## src/rtl/axi_chan_framer.sv

```systemverilog
// Tags AXI-stream beats with a channel index and regenerates tlast at the programmed frame length.
// Latency 1 cycle into an empty 2-entry skid buffer; input ready is the registered buffer-not-full flag.
// Optional err_cnt port with AXI_CHAN_FRAMER_ERR_CNT_EN.
module axi_chan_framer #(
    parameter int DATA_WIDTH  = 32,
    parameter int TUSER_WIDTH = 8,
    parameter int CHAN_WIDTH  = 8
) (
    input  logic                   clk,
    input  logic                   async_reset_n,
    input  logic                   enable,
    input  logic [CHAN_WIDTH-1:0]  num_chans_m1,
    input  logic                   s_axis_tvalid,
    input  logic [DATA_WIDTH-1:0]  s_axis_tdata,
    input  logic                   s_axis_tlast,
    output logic                   s_axis_tready,
    output logic                   m_axis_tvalid,
    output logic [DATA_WIDTH-1:0]  m_axis_tdata,
    output logic [TUSER_WIDTH-1:0] m_axis_tuser,
    output logic                   m_axis_tlast,
    input  logic                   m_axis_tready,
    output logic                   locked
`ifdef AXI_CHAN_FRAMER_ERR_CNT_EN
    ,
    output logic [15:0]            err_cnt
`endif
);

    typedef enum logic [1:0] {IDLE, SYNC, RUN} state_t;

    typedef struct packed {
        logic [DATA_WIDTH-1:0]  tdata;
        logic [TUSER_WIDTH-1:0] tuser;
        logic                   tlast;
    } beat_t;

    state_t                 state_q, state_d;
    logic [CHAN_WIDTH-1:0]  len_q;
    logic [CHAN_WIDTH-1:0]  chan_q, chan_d;
    logic [TUSER_WIDTH-1:0] tuser_c;
    beat_t                  head_q, tail_q, push_beat;
    logic [1:0]             cnt_q, cnt_d;
    logic                   rdy_q;
    logic                   accept, push, pop, start, tlast_c, misalign;

    generate
        if (TUSER_WIDTH > CHAN_WIDTH) begin : g_ext
            assign tuser_c = {{(TUSER_WIDTH-CHAN_WIDTH){1'b0}}, chan_q};
        end else if (TUSER_WIDTH == CHAN_WIDTH) begin : g_eq
            assign tuser_c = chan_q;
        end else begin : g_trunc
            assign tuser_c = chan_q[TUSER_WIDTH-1:0];
        end
    endgenerate

    assign s_axis_tready = (state_q == SYNC) || ((state_q == RUN) && rdy_q);
    assign accept        = s_axis_tvalid && s_axis_tready;
    assign push          = accept && (state_q == RUN);
    assign pop           = m_axis_tvalid && m_axis_tready;
    assign start         = (state_q == IDLE) && enable;
    assign tlast_c       = (chan_q == len_q);
    assign misalign      = push && (s_axis_tlast != tlast_c);
    assign push_beat     = '{tdata: s_axis_tdata, tuser: tuser_c, tlast: tlast_c};
    assign locked        = (state_q == RUN);

    always_comb begin
        state_d = state_q;
        chan_d  = chan_q;
        case (state_q)
            IDLE: if (enable) state_d = SYNC;
            SYNC: begin
                // Losing enable outranks a frame-end seen in the same cycle.
                if (!enable) begin
                    state_d = IDLE;
                end else if (accept && s_axis_tlast) begin
                    state_d = RUN;
                    chan_d  = '0;
                end
            end
            RUN: begin
                if (push) begin
                    // Upstream tlast forces realignment even when the count disagrees.
                    chan_d = (tlast_c || s_axis_tlast) ? '0 : chan_q + 1'b1;
                    if (!enable && tlast_c) state_d = IDLE;
                end
            end
            default: state_d = IDLE;
        endcase
    end

    always_comb begin
        cnt_d = cnt_q;
        case ({push, pop})
            2'b10:   cnt_d = cnt_q + 2'd1;
            2'b01:   cnt_d = cnt_q - 2'd1;
            default: cnt_d = cnt_q;
        endcase
    end

    always_ff @(posedge clk or negedge async_reset_n) begin
        if (!async_reset_n) begin
            state_q <= IDLE;
            len_q   <= '0;
            chan_q  <= '0;
        end else begin
            state_q <= state_d;
            chan_q  <= chan_d;
            if (start) len_q <= num_chans_m1;
        end
    end

    // head_q is the output register; tail_q only holds a beat while head_q is stalled.
    always_ff @(posedge clk or negedge async_reset_n) begin
        if (!async_reset_n) begin
            head_q <= '0;
            tail_q <= '0;
            cnt_q  <= 2'd0;
            rdy_q  <= 1'b1;
        end else begin
            cnt_q <= cnt_d;
            rdy_q <= (cnt_d != 2'd2);
            case ({push, pop})
                2'b10: begin
                    if (cnt_q == 2'd0) head_q <= push_beat;
                    else               tail_q <= push_beat;
                end
                2'b01: head_q <= tail_q;
                2'b11: begin
                    if (cnt_q == 2'd1) begin
                        head_q <= push_beat;
                    end else begin
                        head_q <= tail_q;
                        tail_q <= push_beat;
                    end
                end
                default: ;
            endcase
        end
    end

    assign m_axis_tvalid = (cnt_q != 2'd0);
    assign m_axis_tdata  = head_q.tdata;
    assign m_axis_tuser  = head_q.tuser;
    assign m_axis_tlast  = head_q.tlast;

`ifdef AXI_CHAN_FRAMER_ERR_CNT_EN
    always_ff @(posedge clk or negedge async_reset_n) begin
        if (!async_reset_n) begin
            err_cnt <= 16'd0;
        end else if (start) begin
            err_cnt <= 16'd0;
        end else if (misalign && (err_cnt != 16'hFFFF)) begin
            err_cnt <= err_cnt + 16'd1;
        end
    end
`endif

endmodule

```

## config.mk

```make
export PLATFORM = asap7
export DESIGN_NAME = axi_chan_framer
export DESIGN_NICKNAME = d
export VERILOG_FILES = /design/src/rtl/axi_chan_framer.sv
export SDC_FILE = /design/constraint.sdc
export NUM_CORES = 1
export LEC_CHECK = 0
export BUFFER_PORTS_ARGS = -buffer_cell BUFx2_ASAP7_75t_R
export CAP_MARGIN = 20
export CORE_MARGIN = 1
export CORE_UTILIZATION = 47
export CORNER = BC
export CTS_CLUSTER_SIZE = 20
export DETAILED_ROUTE_END_ITERATION = 6
export GPL_ROUTABILITY_DRIVEN = 0
export PLACE_DENSITY_LB_ADDON = 0.12
export SLEW_MARGIN = 20
export SYNTH_ARGS = -nofsm -noshare
export SYNTH_HDL_FRONTEND = slang
export SYNTH_SLANG_ARGS = --single-unit
```

## constraint.sdc

```tcl
# times in ps, capacitances in fF
create_clock -name clk -period 325 [get_ports clk]
set_input_delay 65 -clock clk [delete_from_list [all_inputs] [get_ports clk]]
set_output_delay 65 -clock clk [all_outputs]
set_load 1 [all_outputs]
```

* Yosys cells after proc, flatten, opt, wreduce, memory -nomap -nowiden
Index checks and enable logic that the tools add are counted.
** Word-level totals
- Bits in registers :: 103
- Output and inout bits :: 44
- Logic and storage cells :: 69
** Cells by class
- $add $sub $neg :: 3
- Equality and inequality tests :: 17
- Muxes and demuxes :: 18
- Reductions and logical operators :: 20
** Operators by type and width (number)
- $mux W41 :: 4
- $pmux W41 S3 :: 1
- $pmux W41 S2 :: 1
- $mux W8 :: 4
- $pmux W8 S2 :: 1
- $ne A2 B2 Y1 const B :: 6
- $mux W2 :: 5
- $add A8 B1 Y8 const B :: 1
- $eq A8 B8 Y1 :: 1
- $reduce_and A4 Y1 :: 2
- $logic_and A1 B1 Y1 :: 7
- $eq A2 B1 Y1 const B :: 3
- $eq A2 B2 Y1 const B :: 3
- $ne A2 B1 Y1 const B :: 3
- $pmux W2 S3 :: 1
- $reduce_bool A2 Y1 :: 3
- $logic_not A2 Y1 :: 2
- $pmux W2 S2 :: 1
- $ne A3 B2 Y1 const B :: 1
- $reduce_and A3 Y1 :: 1
- $reduce_bool A3 Y1 :: 1
- $add A2 B1 Y2 const B :: 1
- $logic_or A1 B1 Y1 :: 2
- $reduce_and A2 Y1 :: 1
- other kinds (2) :: 2

* Depth between registers and ports, before layout
Gate-level depths: netlist of run 1.
- Depth in word-level cells :: 8
- Gate-level depth with buffers :: 8
- Gate-level depth less buffers :: 5

* Least setup slack after synthesis of run 1
OpenSTA, ideal clock, no wires.
- Kind :: input to register
- From :: input port s_axis_tvalid
- To :: register tail_q[24] (netlist bit)
- Arrival time :: 198.7 ps
- Required time :: 310.3 ps
- Setup slack :: 111.7 ps
- Stages :: 8
- Path buffers :: 3
- Path through :: INVx1 -> OR4x1 -> BUFx3 -> AO21x1 -> BUFx2 -> BUFx3 -> NAND2x1 -> OA21x2
** On the way
- Cells in the longest elaborated chain, start to end :: 5
- Elaborated cells on any way between the ends :: 9
** Ends and longest elaborated chain
- start: declaration :: RTL line 13 : input logic s_axis_tvalid,
- $logic_and A1 B1 Y1 (*) :: RTL line 57 : assign accept = s_axis_tvalid && s_axis_tready;
- $logic_and A1 B1 Y1 (*) :: RTL line 58 : assign push = accept && (state_q == RUN);
- $eq A2 B2 Y1 :: RTL line 122 : case ({push, pop})
- $ne A2 B2 Y1 (no line) or $reduce_bool A2 Y1 (tied branches)
- $reduce_and A3 Y1 (no line)
- end signal: assignment :: RTL line 125 : else tail_q <= push_beat;
- end signal: assignment :: RTL line 133 : tail_q <= push_beat;
- end: declaration :: RTL line 41 : beat_t head_q, tail_q, push_beat;
Every way passes the cells marked *; elsewhere a longest branch is shown, timed or not.
A chain may end at the register's enable or synchronous reset.

* Worst setup path after layout of run 1
- From :: register state_q[0]
- To :: register head_q, in the netlist m_axis_tdata[8]
** On the way
- Cells in the longest elaborated chain, start to end :: 8
- Elaborated cells on any way between the ends :: 13
** Ends and longest elaborated chain
- start: declaration :: RTL line 37 : state_t state_q, state_d;
- start signal: assignment :: RTL line 106 : state_q <= state_d;
- $eq A2 B2 Y1 :: RTL line 56, 58
- $logic_and A1 B1 Y1 :: RTL line 56 : assign s_axis_tready = (state_q == SYNC) || ((state_q == RUN) && rdy_q);
- $logic_or A1 B1 Y1 :: RTL line 56
- $logic_and A1 B1 Y1 :: RTL line 57
- $logic_and A1 B1 Y1 (*) :: RTL line 58
- $eq A2 B2 Y1 or $eq A2 B1 Y1 (tied branches) :: RTL line 122
- $ne A2 B2 Y1 (no line) or $reduce_bool A3 Y1 (tied branches)
- $reduce_and A2 Y1 (no line)
- end signal: assignment :: RTL line 124 : if (cnt_q == 2'd0) head_q <= push_beat;
- end signal: assignment :: RTL line 127 : 2'b01: head_q <= tail_q;
- end signal: assignment :: RTL line 130 : head_q <= push_beat;
- end: declaration :: RTL line 41
Marks and branches as above.

==> metrics, run 1 <==
status finished clean; Internal between 1 and 1.5 mW; starting density of the core between 40% and 50%; Synth area leader DFFASRHQNx1; FMAX ~4000 MHz; Setup-failing EPs final 0; Reg power frac 48.9%; share of cells above drive strength 1 between 20% and 30%; Clock transition at path regs 21 ps; Post-CTS Hold Fix Bufs 0; RSZ-0062 raised after global routing false; hpwl dp ~920 µm; crit share post-route ~78%; post-CTS resize count 0; Placed Cells ~740; fin crit period 252 ps; first-pass GRT wire length around 2200 µm; final max-slew violation count 0; MaxCap Viol Count 0; drt first pass iters 3; required time worst endpoint approximately 360 ps; ranking of synthesized cells by area DFFASRHQNx1, AO21x1, AOI22x1; core region area approximately 160 µm²; n_diodes 0; PwrDens 16700 nW/µm²; clk buf depth 2; Vias/cell 6.46; Num CTS Buffers 9; Hold WC Path Type in2reg; post-synthesis compound-gate area fraction between 20% and 30%; vias in the first global route approximately 4600; DRT Wirelength roughly 1300 µm; GR Layer Usage M4 2.56%; fill cell total of the finished layout around 850; Clock power frac about 22%; gr ovfl total 0; XOR/XNOR share of the synthesized area under 10%; pin count of the biggest net entering global routing between 70 and 80; Avg Synthesized Cell Area 0.153 µm²; Syn. warnings 1; Syn Inst Count a little under 500; Post-CTS Setup Bufs 0; Post-Route Skew 3.66 ps; Synth async-reset ratio 100%; CP Capture Type register; Worst-Margin Slew around 160 ps; Final Hold Fails 0; part of the power in combinational logic about 29%; peak supply drop 4.29 mV; I/O Buffers between 80 and 90; Via Count a little under 5000; H-tree levels 3; Post-DRT Antenna Nets 0; switching share of power 30.4%; Die H 14.6 µm; critical path startpoint category register; NumNets Final ~710; commonest cells in the netlist DFFASRHQNx1, AO21x1, INVx1; GRT busiest layer M2; fin cells 760; synthesized area 74.5 µm²; Seq/Total Area, Yosys 52.4%; Clock Latency Late Sink 49 ps; switching pwr between 0.4 and 0.5 mW; M3 Use GR approximately 14%; synthesized flop and latch total about 100; setup TNS 0 ps; GRT Util Overall around 8%; M2 GRT Util a little under a fifth; Main synth FF type DFFASRHQNx1; Max-slew headroom between 50% and 60%; most instantiated library cell after synthesis DFFASRHQNx1; adder-cell share of the synthesized area 0%; Area growth syn-to-layout 19.0%; area fraction of the dominant cell type after synthesis a little over half; Sink Count about 100; Setup CP Type reg2reg; # DRC 0; DR iter-0 viols roughly 140; Die W 14.6 µm; die area roughly 210 µm²; Root Driver BUFx4; # IOs 90; detailed-route wire length per cell 1.74 µm; Static Leak 42.4 nW; largest family of logic cells by synthesized area compound AO/OA/AOI/OAI gates; Max FO, Critical Path 22; Distinct cells, synth 29; std cell rows 46; Data arrival, critical path about 290 ps; CTS tree built; simple-gate portion of the synthesized area between 10% and 20%
## per-stage QoR
stage	utilization (%)	instance area (µm²)	hold WS, ps	setup WS, ps	power [mW]
after global placement	55.5	86.4	38.3	57.6	1.17
after global routing	57.0	88.6	22.0	66.0	1.54
after floorplan	-	78.9	37.2	112	1.01
after detailed placement	55.5	86.4	38.6	55.3	1.17
final	57.0	88.6	25.9	73.1	1.48
after CTS	57.0	88.6	24.0	76.3	1.49
## cell families (layout without fill, tap and decap cells)
group / count (synthesis) / count (layout)
compound gates: 159 / 159
xor+xnor: 9 / 9
buf+inv: 87 / 166
flops: 103 / 103
other cells: 1 / 103
simple gates: 128 / 128
## state kept, by name, indices dropped and copies added, names as in the netlist
signal / count
cnt_q: 2
chan_q: 8
m_axis_tuser: 8
rdy_q: 1
tail_q: 41
m_axis_tdata: 32
state_q: 2
m_axis_tlast: 1
len_q: 8
## metal layers
metal  up-vias  wire (µm)
M1        1865          -
M2        2732        539
M3         258        606
M4          51        121
M5           0         53
M6           0          0
M7           -          0
## cell usage in the layout (no fill, tap or decap), types with 6 or more instances in the layout
cell,synthesis,routed
AND2x2,13,13
AND3x1,6,6
AO21x1,58,58
AOI22x1,32,32
BUFx2,24,90
BUFx4,0,9
DFFASRHQNx1,103,103
INVx1,52,52
NAND2x1,44,44
NOR2x1,46,46
OA21x2,42,42
OAI21x1,7,7
OAI22x1,9,9
OR4x1,6,6
TIEHIx1,1,103
XOR2x2,7,7
## critical path, stage by stage, from the launching register on
cell and delay (ps):
DFFASRHQNx1 58, INVx2 13, OR4x1 46, OA21x2 57
BUFx3 39, AOI22x1 15
## final cells by class
cell class              count  area [µm²]  area share (%)
clock buffers              16        2.27            2.57
inverters                  53        2.33            2.63
multi-input cells         296        30.3            34.2
flip-flops and latches    103        39.0            44.1
well taps                  92        2.68            3.03
tie cells                 103        4.51            5.08
repair buffers             97        7.48            8.44
## power groups by stage
stage	clock (mW)	sequential, mW	combinational (mW)
2_1_floorplan	0	0.725	0.282
3_3_place_gp	0	0.738	0.427
3_5_place_dp	0	0.740	0.431
4_1_cts	0.336	0.727	0.432
5_1_grt	0.351	0.735	0.454
6_report	0.331	0.726	0.427
## path summary, 6_finish.rpt
path | from | endpoint | slack, ps | depth (start not counted)
worst max-delay path | state_q[0] | m_axis_tdata[8] | 73 | 5
worst min-delay path | num_chans_m1[1] | len_q[1] | 26 | 2
worst max register to register | state_q[0] | m_axis_tdata[8] | 73 | 5
worst min register to register | m_axis_tdata[26] | m_axis_tdata[26] | 38 | 1
max in group asynchronous | async_reset_n | m_axis_tdata[31] | 196 | 2
min in group asynchronous | async_reset_n | m_axis_tdata[18] | 41 | 1
Power figures use the tool's default switching activity.
==> run 2: changes to the inputs <==
==> constraint.sdc (replaced) <==
# times in ps, capacitances in fF
create_clock -name clk -period 250 [get_ports clk]
set_input_delay 50 -clock clk [delete_from_list [all_inputs] [get_ports clk]]
set_output_delay 50 -clock clk [all_outputs]
set_load 1 [all_outputs]
==> metrics, run 2 (same netlist as run 1, synthesis figures left out) <==
setup TNS 0 ps (unchanged); most frequent cells in the layout DFFASRHQNx1, TIEHIx1, BUFx2, AO21x1, INVx1 (unchanged); wire length on M3 656 µm (was 606 µm); post-CTS resize count 0 (unchanged); total power 1.88 mW (was 1.48 mW); CTS tree built (unchanged); Data arrival, critical path 182 ps (was 286 ps); detailed-route wire length per cell 1.76 µm (was 1.74 µm); I/O Buffers 89 (unchanged); GR Layer Usage M4 2.37% (was 2.56%); Root Driver BUFx4 (unchanged); Die W 14.6 µm (unchanged); Crit path max-delay family flip-flops (was compound AO/OA/AOI/OAI gates); die area 213 µm² (unchanged); fin cells 764 (was 760); # IOs 90 (unchanged); part of the power in combinational logic 29.6% (was 28.8%); Final Hold Fails 0 (unchanged); RSZ-0062 raised after global routing false (unchanged); switching pwr 0.599 mW (was 0.450 mW); M2 Routed Length 520 µm (was 539 µm); Clock Latency Late Sink 50 ps (was 49 ps); Vias/cell 6.48 (was 6.46); core region area 156 µm² (unchanged); critical path startpoint category register (unchanged); vias in the first global route 4664 (was 4594); Placed Cells 748 (was 744); gr ovfl total 0 (unchanged); pin count of the biggest net entering global routing 68 (was 73); CP Cell Sequence INVx1 > AND3x1 > AO21x1 > BUFx2 (was INVx2 > OR4x1 > OA21x2 > BUFx3 > AOI22x1); GRT Util Overall 7.95% (was 7.85%); # DRC 0 (unchanged); NumNets Final 713 (was 709); Clock transition at path regs 24 ps (was 21 ps); max reg flops 41 (unchanged); Max-slew headroom 66.5% (was 50.2%); MaxCap Viol Count 0 (unchanged); Post-DRT Antenna Nets 0 (unchanged); required time worst endpoint 200 ps (was 360 ps); switching share of power 31.8% (was 30.4%); Post-Route Skew 3.86 ps (was 3.66 ps); Num CTS Buffers 9 (unchanged); clk buf depth 2 (unchanged); first-pass GRT wire length 2210 µm (was 2170 µm); Setup-failing EPs final 0 (unchanged); Worst-Margin Slew 107 ps (was 159 ps); setup slack after layout 17.9 ps (was 73.1 ps); H-tree levels 3 (unchanged); Top reg by flops tail_q (unchanged); CP Capture Type output port (was register); final design utilization 57.2% (was 57.0%); Die H 14.6 µm (unchanged); fin crit period ~230 ps; peak supply drop 4.72 mV (was 4.29 mV); Crit-path slowest cell DFFASRHQNx1 (unchanged); final max-slew violation count 0 (unchanged); FMAX 4310 MHz; std cell rows 46 (unchanged); M2 GRT Util 18.3% (was 19.0%); slowest stage delay, CP 59 ps (was 58 ps); Hold WC Path Type in2async (was in2reg); Post-CTS Setup Bufs 0 (unchanged); Setup CP Type reg2out (was reg2reg); DR iter-0 viols 120 (was 144); Via Count 4949 (was 4906); Clock power frac 20.4% (was 22.3%); hpwl dp 958 µm (was 920 µm); Max FO, Critical Path 7 (was 22); M4 wire len 117 µm (was 121 µm); starting density of the core 47.9% (unchanged); Post-CTS Hold Fix Bufs 0 (unchanged); PwrDens 21100 nW/µm² (was 16700 nW/µm²); share of cells above drive strength 1 28.0% (was 27.5%); drt first pass iters 4 (was 3); Area growth syn-to-layout 19.6% (was 19.0%); GRT busiest layer M2 (unchanged); M3 Use GR 15.6% (was 14.2%); Reg power frac 50.0% (was 48.9%); Sink Count 103 (unchanged); dpl ws 23.9 ps (was 55.3 ps); Internal 1.28 mW (was 1.03 mW); status finished clean (unchanged); DRT Wirelength 1340 µm (was 1320 µm); crit share post-route around 93%; Static Leak 43.4 nW (was 42.4 nW); n_diodes 0 (unchanged); R2R Setup Slk 29 ps (was 73 ps); Buf+Inv Stages, Crit Path 2 (unchanged)
-- run 2: cell count changes in the layout (fill, tap and decap cells not counted) --
cell,previous run,this run
BUFx12,4,1
BUFx24,0,1
BUFx3,3,5
BUFx2,90,89
BUFx8,2,3
INVx5,0,1
INVx4,0,2
BUFx6f,5,6
-- run 2: final timing paths --
path | to | start | depth (start not counted)
min in group clk | len_q[5] | num_chans_m1[5] | 2
hold reg to reg | m_axis_tdata[5] | m_axis_tdata[5] | 1
setup reg to reg | m_axis_tdata[7] | state_q[0] | 5
max in group asynchronous | tail_q[24] | async_reset_n | 2
setup / recovery | s_axis_tready | state_q[1] | 4
hold / removal | tail_q[25] | async_reset_n | 1
-- run 2: metrics by stage --
step	area [µm²]	hold slack [ps]
after global routing	89.1	3.94
after global placement	87.1	38.3
after floorplan	78.9	24.2
after detailed placement	87.1	38.5
after CTS	89.1	8.70
final	89.1	5.71
-- run 2: cell type report --
class	count	area (µm²)
Timing Repair Buffer	101	8.24
Inverter	53	2.33
Multi-Input combinational cell	296	30.3
Tap cell	92	2.68
Sequential cell	103	39.0
Clock buffer	13	1.68
Fill cell	854	66.5
Clock inverter	3	0.277
Tie cell	103	4.51
-- run 2: routing by layer --
layer | share of wire, % | up-vias
M2 | 39 | 2766
M3 | 49 | 253
M4 | 8.7 | 57
M5 | 3.7 | 0
M1 | - | 1873
M7 | 0 | -
M6 | 0 | 0
-- run 2: power by group through the flow --
stage                     Combinational, mW  Clock (mW)  Sequential (mW)
after floorplan                       0.366           0            0.942
after global placement                0.555           0            0.958
after detailed placement              0.562           0            0.961
after CTS                             0.563       0.390            0.943
after global routing                  0.593       0.407            0.954
final                                 0.557       0.384            0.942
==> run 3: changes to the inputs <==
--- a/config.mk
+++ b/config.mk
@@ -5,6 +5,7 @@
 export SDC_FILE = /design/constraint.sdc
 export NUM_CORES = 1
 export LEC_CHECK = 0
+export ABC_AREA = 1
 export BUFFER_PORTS_ARGS = -buffer_cell BUFx2_ASAP7_75t_R
 export CAP_MARGIN = 20
 export CORE_MARGIN = 1
==> metrics, run 3 <==
Max-slew headroom 65.7% (was 66.5%); detailed-route wire length per cell 1.51 µm (was 1.76 µm); synthesized area 81.6 µm² (was 74.5 µm²); Area growth syn-to-layout 18.2% (was 19.6%); DR iter-0 viols 124 (was 120); Post-CTS Hold Fix Bufs 0 (unchanged); post-CTS resize count 0 (unchanged); adder-cell share of the synthesized area 0% (unchanged); switching share of power 37.7% (was 31.8%); Syn Inst Count 601 (was 487); Setup CP Type reg2reg (was reg2out); Clock Latency Late Sink 49 ps (was 50 ps); Sink Count 103 (unchanged); XOR/XNOR share of the synthesized area 2.95% (was 1.96%); Top reg by flops tail_q (unchanged); NumNets Final 834 (was 713); Synth area leader DFFASRHQNx1 (unchanged); setup TNS 0 ps (unchanged); share of cells above drive strength 1 26.1% (was 28.0%); n_diodes 0 (unchanged); most frequent cells in the layout INVx1, DFFASRHQNx1, TIEHIx1, NOR2x1, BUFx2 (was DFFASRHQNx1, TIEHIx1, BUFx2, AO21x1, INVx1); Reg power frac 38.6% (was 50.0%); max reg flops 41 (unchanged); final max-slew violation count 0 (unchanged); die area 230 µm² (was 213 µm²); commonest cells in the netlist INVx1, DFFASRHQNx1, NOR2x1 (was DFFASRHQNx1, AO21x1, INVx1); fin crit period 234 ps (was 232 ps); Post-Route Skew 3.38 ps (was 3.86 ps); Post-DRT Antenna Nets 0 (unchanged); M2 Routed Length 548 µm (was 520 µm); required time worst endpoint 287 ps (was 200 ps); Internal 1.89 mW (was 1.28 mW); # DRC 0 (unchanged); RSZ-0062 raised after global routing false (unchanged); first-pass GRT wire length 2250 µm (was 2210 µm); Vias/cell 5.78 (was 6.48); core region area 170 µm² (was 156 µm²); Reg2Reg Depth 7 (was 5); crit share post-route 93.7% (was 92.8%); fill cell total of the finished layout 936 (was 854); Die H 15.2 µm (was 14.6 µm); vias in the first global route 4959 (was 4664); capturing point of the worst reg2reg path m_axis_tdata[8] (was m_axis_tdata[7]); Num CTS Buffers 9 (unchanged); hpwl dp 986 µm (was 958 µm); H-tree levels 3 (unchanged); MaxCap Viol Count 0 (unchanged); Post-CTS Setup Bufs 0 (unchanged); gr ovfl total 0 (unchanged); Avg Synthesized Cell Area 0.136 µm² (was 0.153 µm²); post-synthesis compound-gate area fraction 19.5% (was 23.5%); Worst R2R Start state_q[1] (was state_q[0]); GRT Util Overall 7.52% (was 7.95%); CTS tree built (unchanged); Final Hold Fails 0 (unchanged); pin count of the biggest net entering global routing 41 (was 68); simple-gate portion of the synthesized area 19.9% (was 15.3%); Seq/Total Area, Yosys 47.8% (was 52.4%); Clock transition at path regs 22 ps (was 24 ps); switching pwr 1.14 mW (was 0.599 mW); Via Count 5137 (was 4949); std cell rows 48 (was 46); most common cell after layout, fill and taps aside INVx1; clk buf depth 2 (unchanged); R2R Setup Slk 16 ps (was 29 ps); Data arrival, critical path 271 ps (was 182 ps); Synth async-reset ratio 100% (unchanged); Main synth FF type DFFASRHQNx1 (unchanged); starting density of the core 48.0% (was 47.9%); wire length on M3 654 µm (was 656 µm); status finished clean (unchanged); CP Capture Type register (was output port); critical path startpoint category register (unchanged); most instantiated library cell after synthesis INVx1 (was DFFASRHQNx1); peak supply drop 8.24 mV (was 4.72 mV); setup slack after layout 15.8 ps (was 17.9 ps); dpl ws 24.8 ps (was 23.9 ps); I/O Buffers 89 (unchanged); synthesized flop and latch total 103 (unchanged); Worst-Margin Slew 110 ps (was 107 ps); Die W 15.2 µm (was 14.6 µm); Distinct cells, synth 26 (was 29); Static Leak 43.2 nW (was 43.4 nW); Max FO, Critical Path 27 (was 7); hold_ws 11.5 ps (was 5.71 ps); Hold WC Path Type in2async (unchanged); # IOs 90 (unchanged); Setup-failing EPs final 0 (unchanged); largest family of logic cells by synthesized area simple AND/OR/NAND/NOR gates (was compound AO/OA/AOI/OAI gates); Syn. warnings 1 (unchanged); total power 3.03 mW (was 1.88 mW); Root Driver BUFx4 (unchanged); area fraction of the dominant cell type after synthesis 47.8% (was 52.4%); Clock power frac 12.9% (was 20.4%); part of the power in combinational logic 48.5% (was 29.6%); M4 wire len 82 µm (was 117 µm); drt first pass iters 2 (was 4); FMAX 4270 MHz (was 4310 MHz); DRT Wirelength 1340 µm (about the same); PwrDens 31500 nW/µm² (was 21100 nW/µm²); ranking of synthesized cells by area DFFASRHQNx1, NOR2x1, OA21x2 (was DFFASRHQNx1, AO21x1, AOI22x1)
[run 3: changes by cell type in the layout (fill, tap and decap cells not counted), sizes merged, moves of 6 or more]
cell / change
AND2: -10
AOI22: -32
AO21: -20
OA21: +18
OR4: -6
AOI21: +41
NAND2: +23
INV: +74
XNOR2: +8
OAI22: -8
NOR2: +50
[run 3: worst max path at each step]
stage,startpoint,to,cells past startpoint
after global routing,state_q[1],m_axis_tdata[8],7
final,state_q[1],m_axis_tdata[8],7
after floorplan,state_q[1],m_axis_tdata[23],8
after detailed placement,state_q[1],m_axis_tdata[12],7
after CTS,state_q[1],m_axis_tdata[12],7
after global placement,state_q[1],m_axis_tuser[6],7
[run 3: kinds of logic after synthesis]
| logic type | count (synthesis) |
|---|---|
| other cells | 1 |
| simple gates | 176 |
| flops | 103 |
| xor+xnor | 15 |
| compound gates | 152 |
| buf+inv | 154 |
[run 3: final cells by class]
cell class	instances	area, µm²	share of cell area, %
Sequential cell	103	39.0	40.5
Clock inverter	3	0.262	0.272
Inverter	127	5.60	5.81
Clock buffer	13	1.69	1.75
Timing Repair Buffer	101	8.00	8.30
Tie cell	103	4.51	4.67
Tap cell	96	2.80	2.90
Multi-Input combinational cell	343	34.5	35.8
[run 3: metal layers]
metal,global-route usage [%],vias to the layer above,share of wire [%]
M2,16.9,2793,41
M7,0,-,0
M5,3.12,0,4.2
M4,2.02,59,6.1
M3,14.9,204,49
M1,-,2081,-
M6,0,0,0
[run 3: power groups by stage]
stage	clock network (mW)	registers, mW	logic [mW]
after floorplan	0	1.18	1.22
after global placement	0	1.19	1.46
after detailed placement	0	1.19	1.48
after CTS	0.398	1.17	1.48
after global routing	0.414	1.19	1.56
final	0.390	1.17	1.47
[run 3: worst max-delay path: stages, from the launching register on]
cell         delay [ps]
DFFASRHQNx1          60
INVx2                11
NAND2x1              19
NOR3x2               24
AO21x2               29
BUFx3                29
OA21x2               25
AOI21x1               8
[run 3: metrics by stage]
stage	area (µm²)	util [%]	instances
floorplan	86.1	-	703
global placement	94.5	55.5	873
detailed placement	94.5	55.5	873
CTS	96.4	56.7	889
global route	96.4	56.7	889
finish	96.4	56.7	889
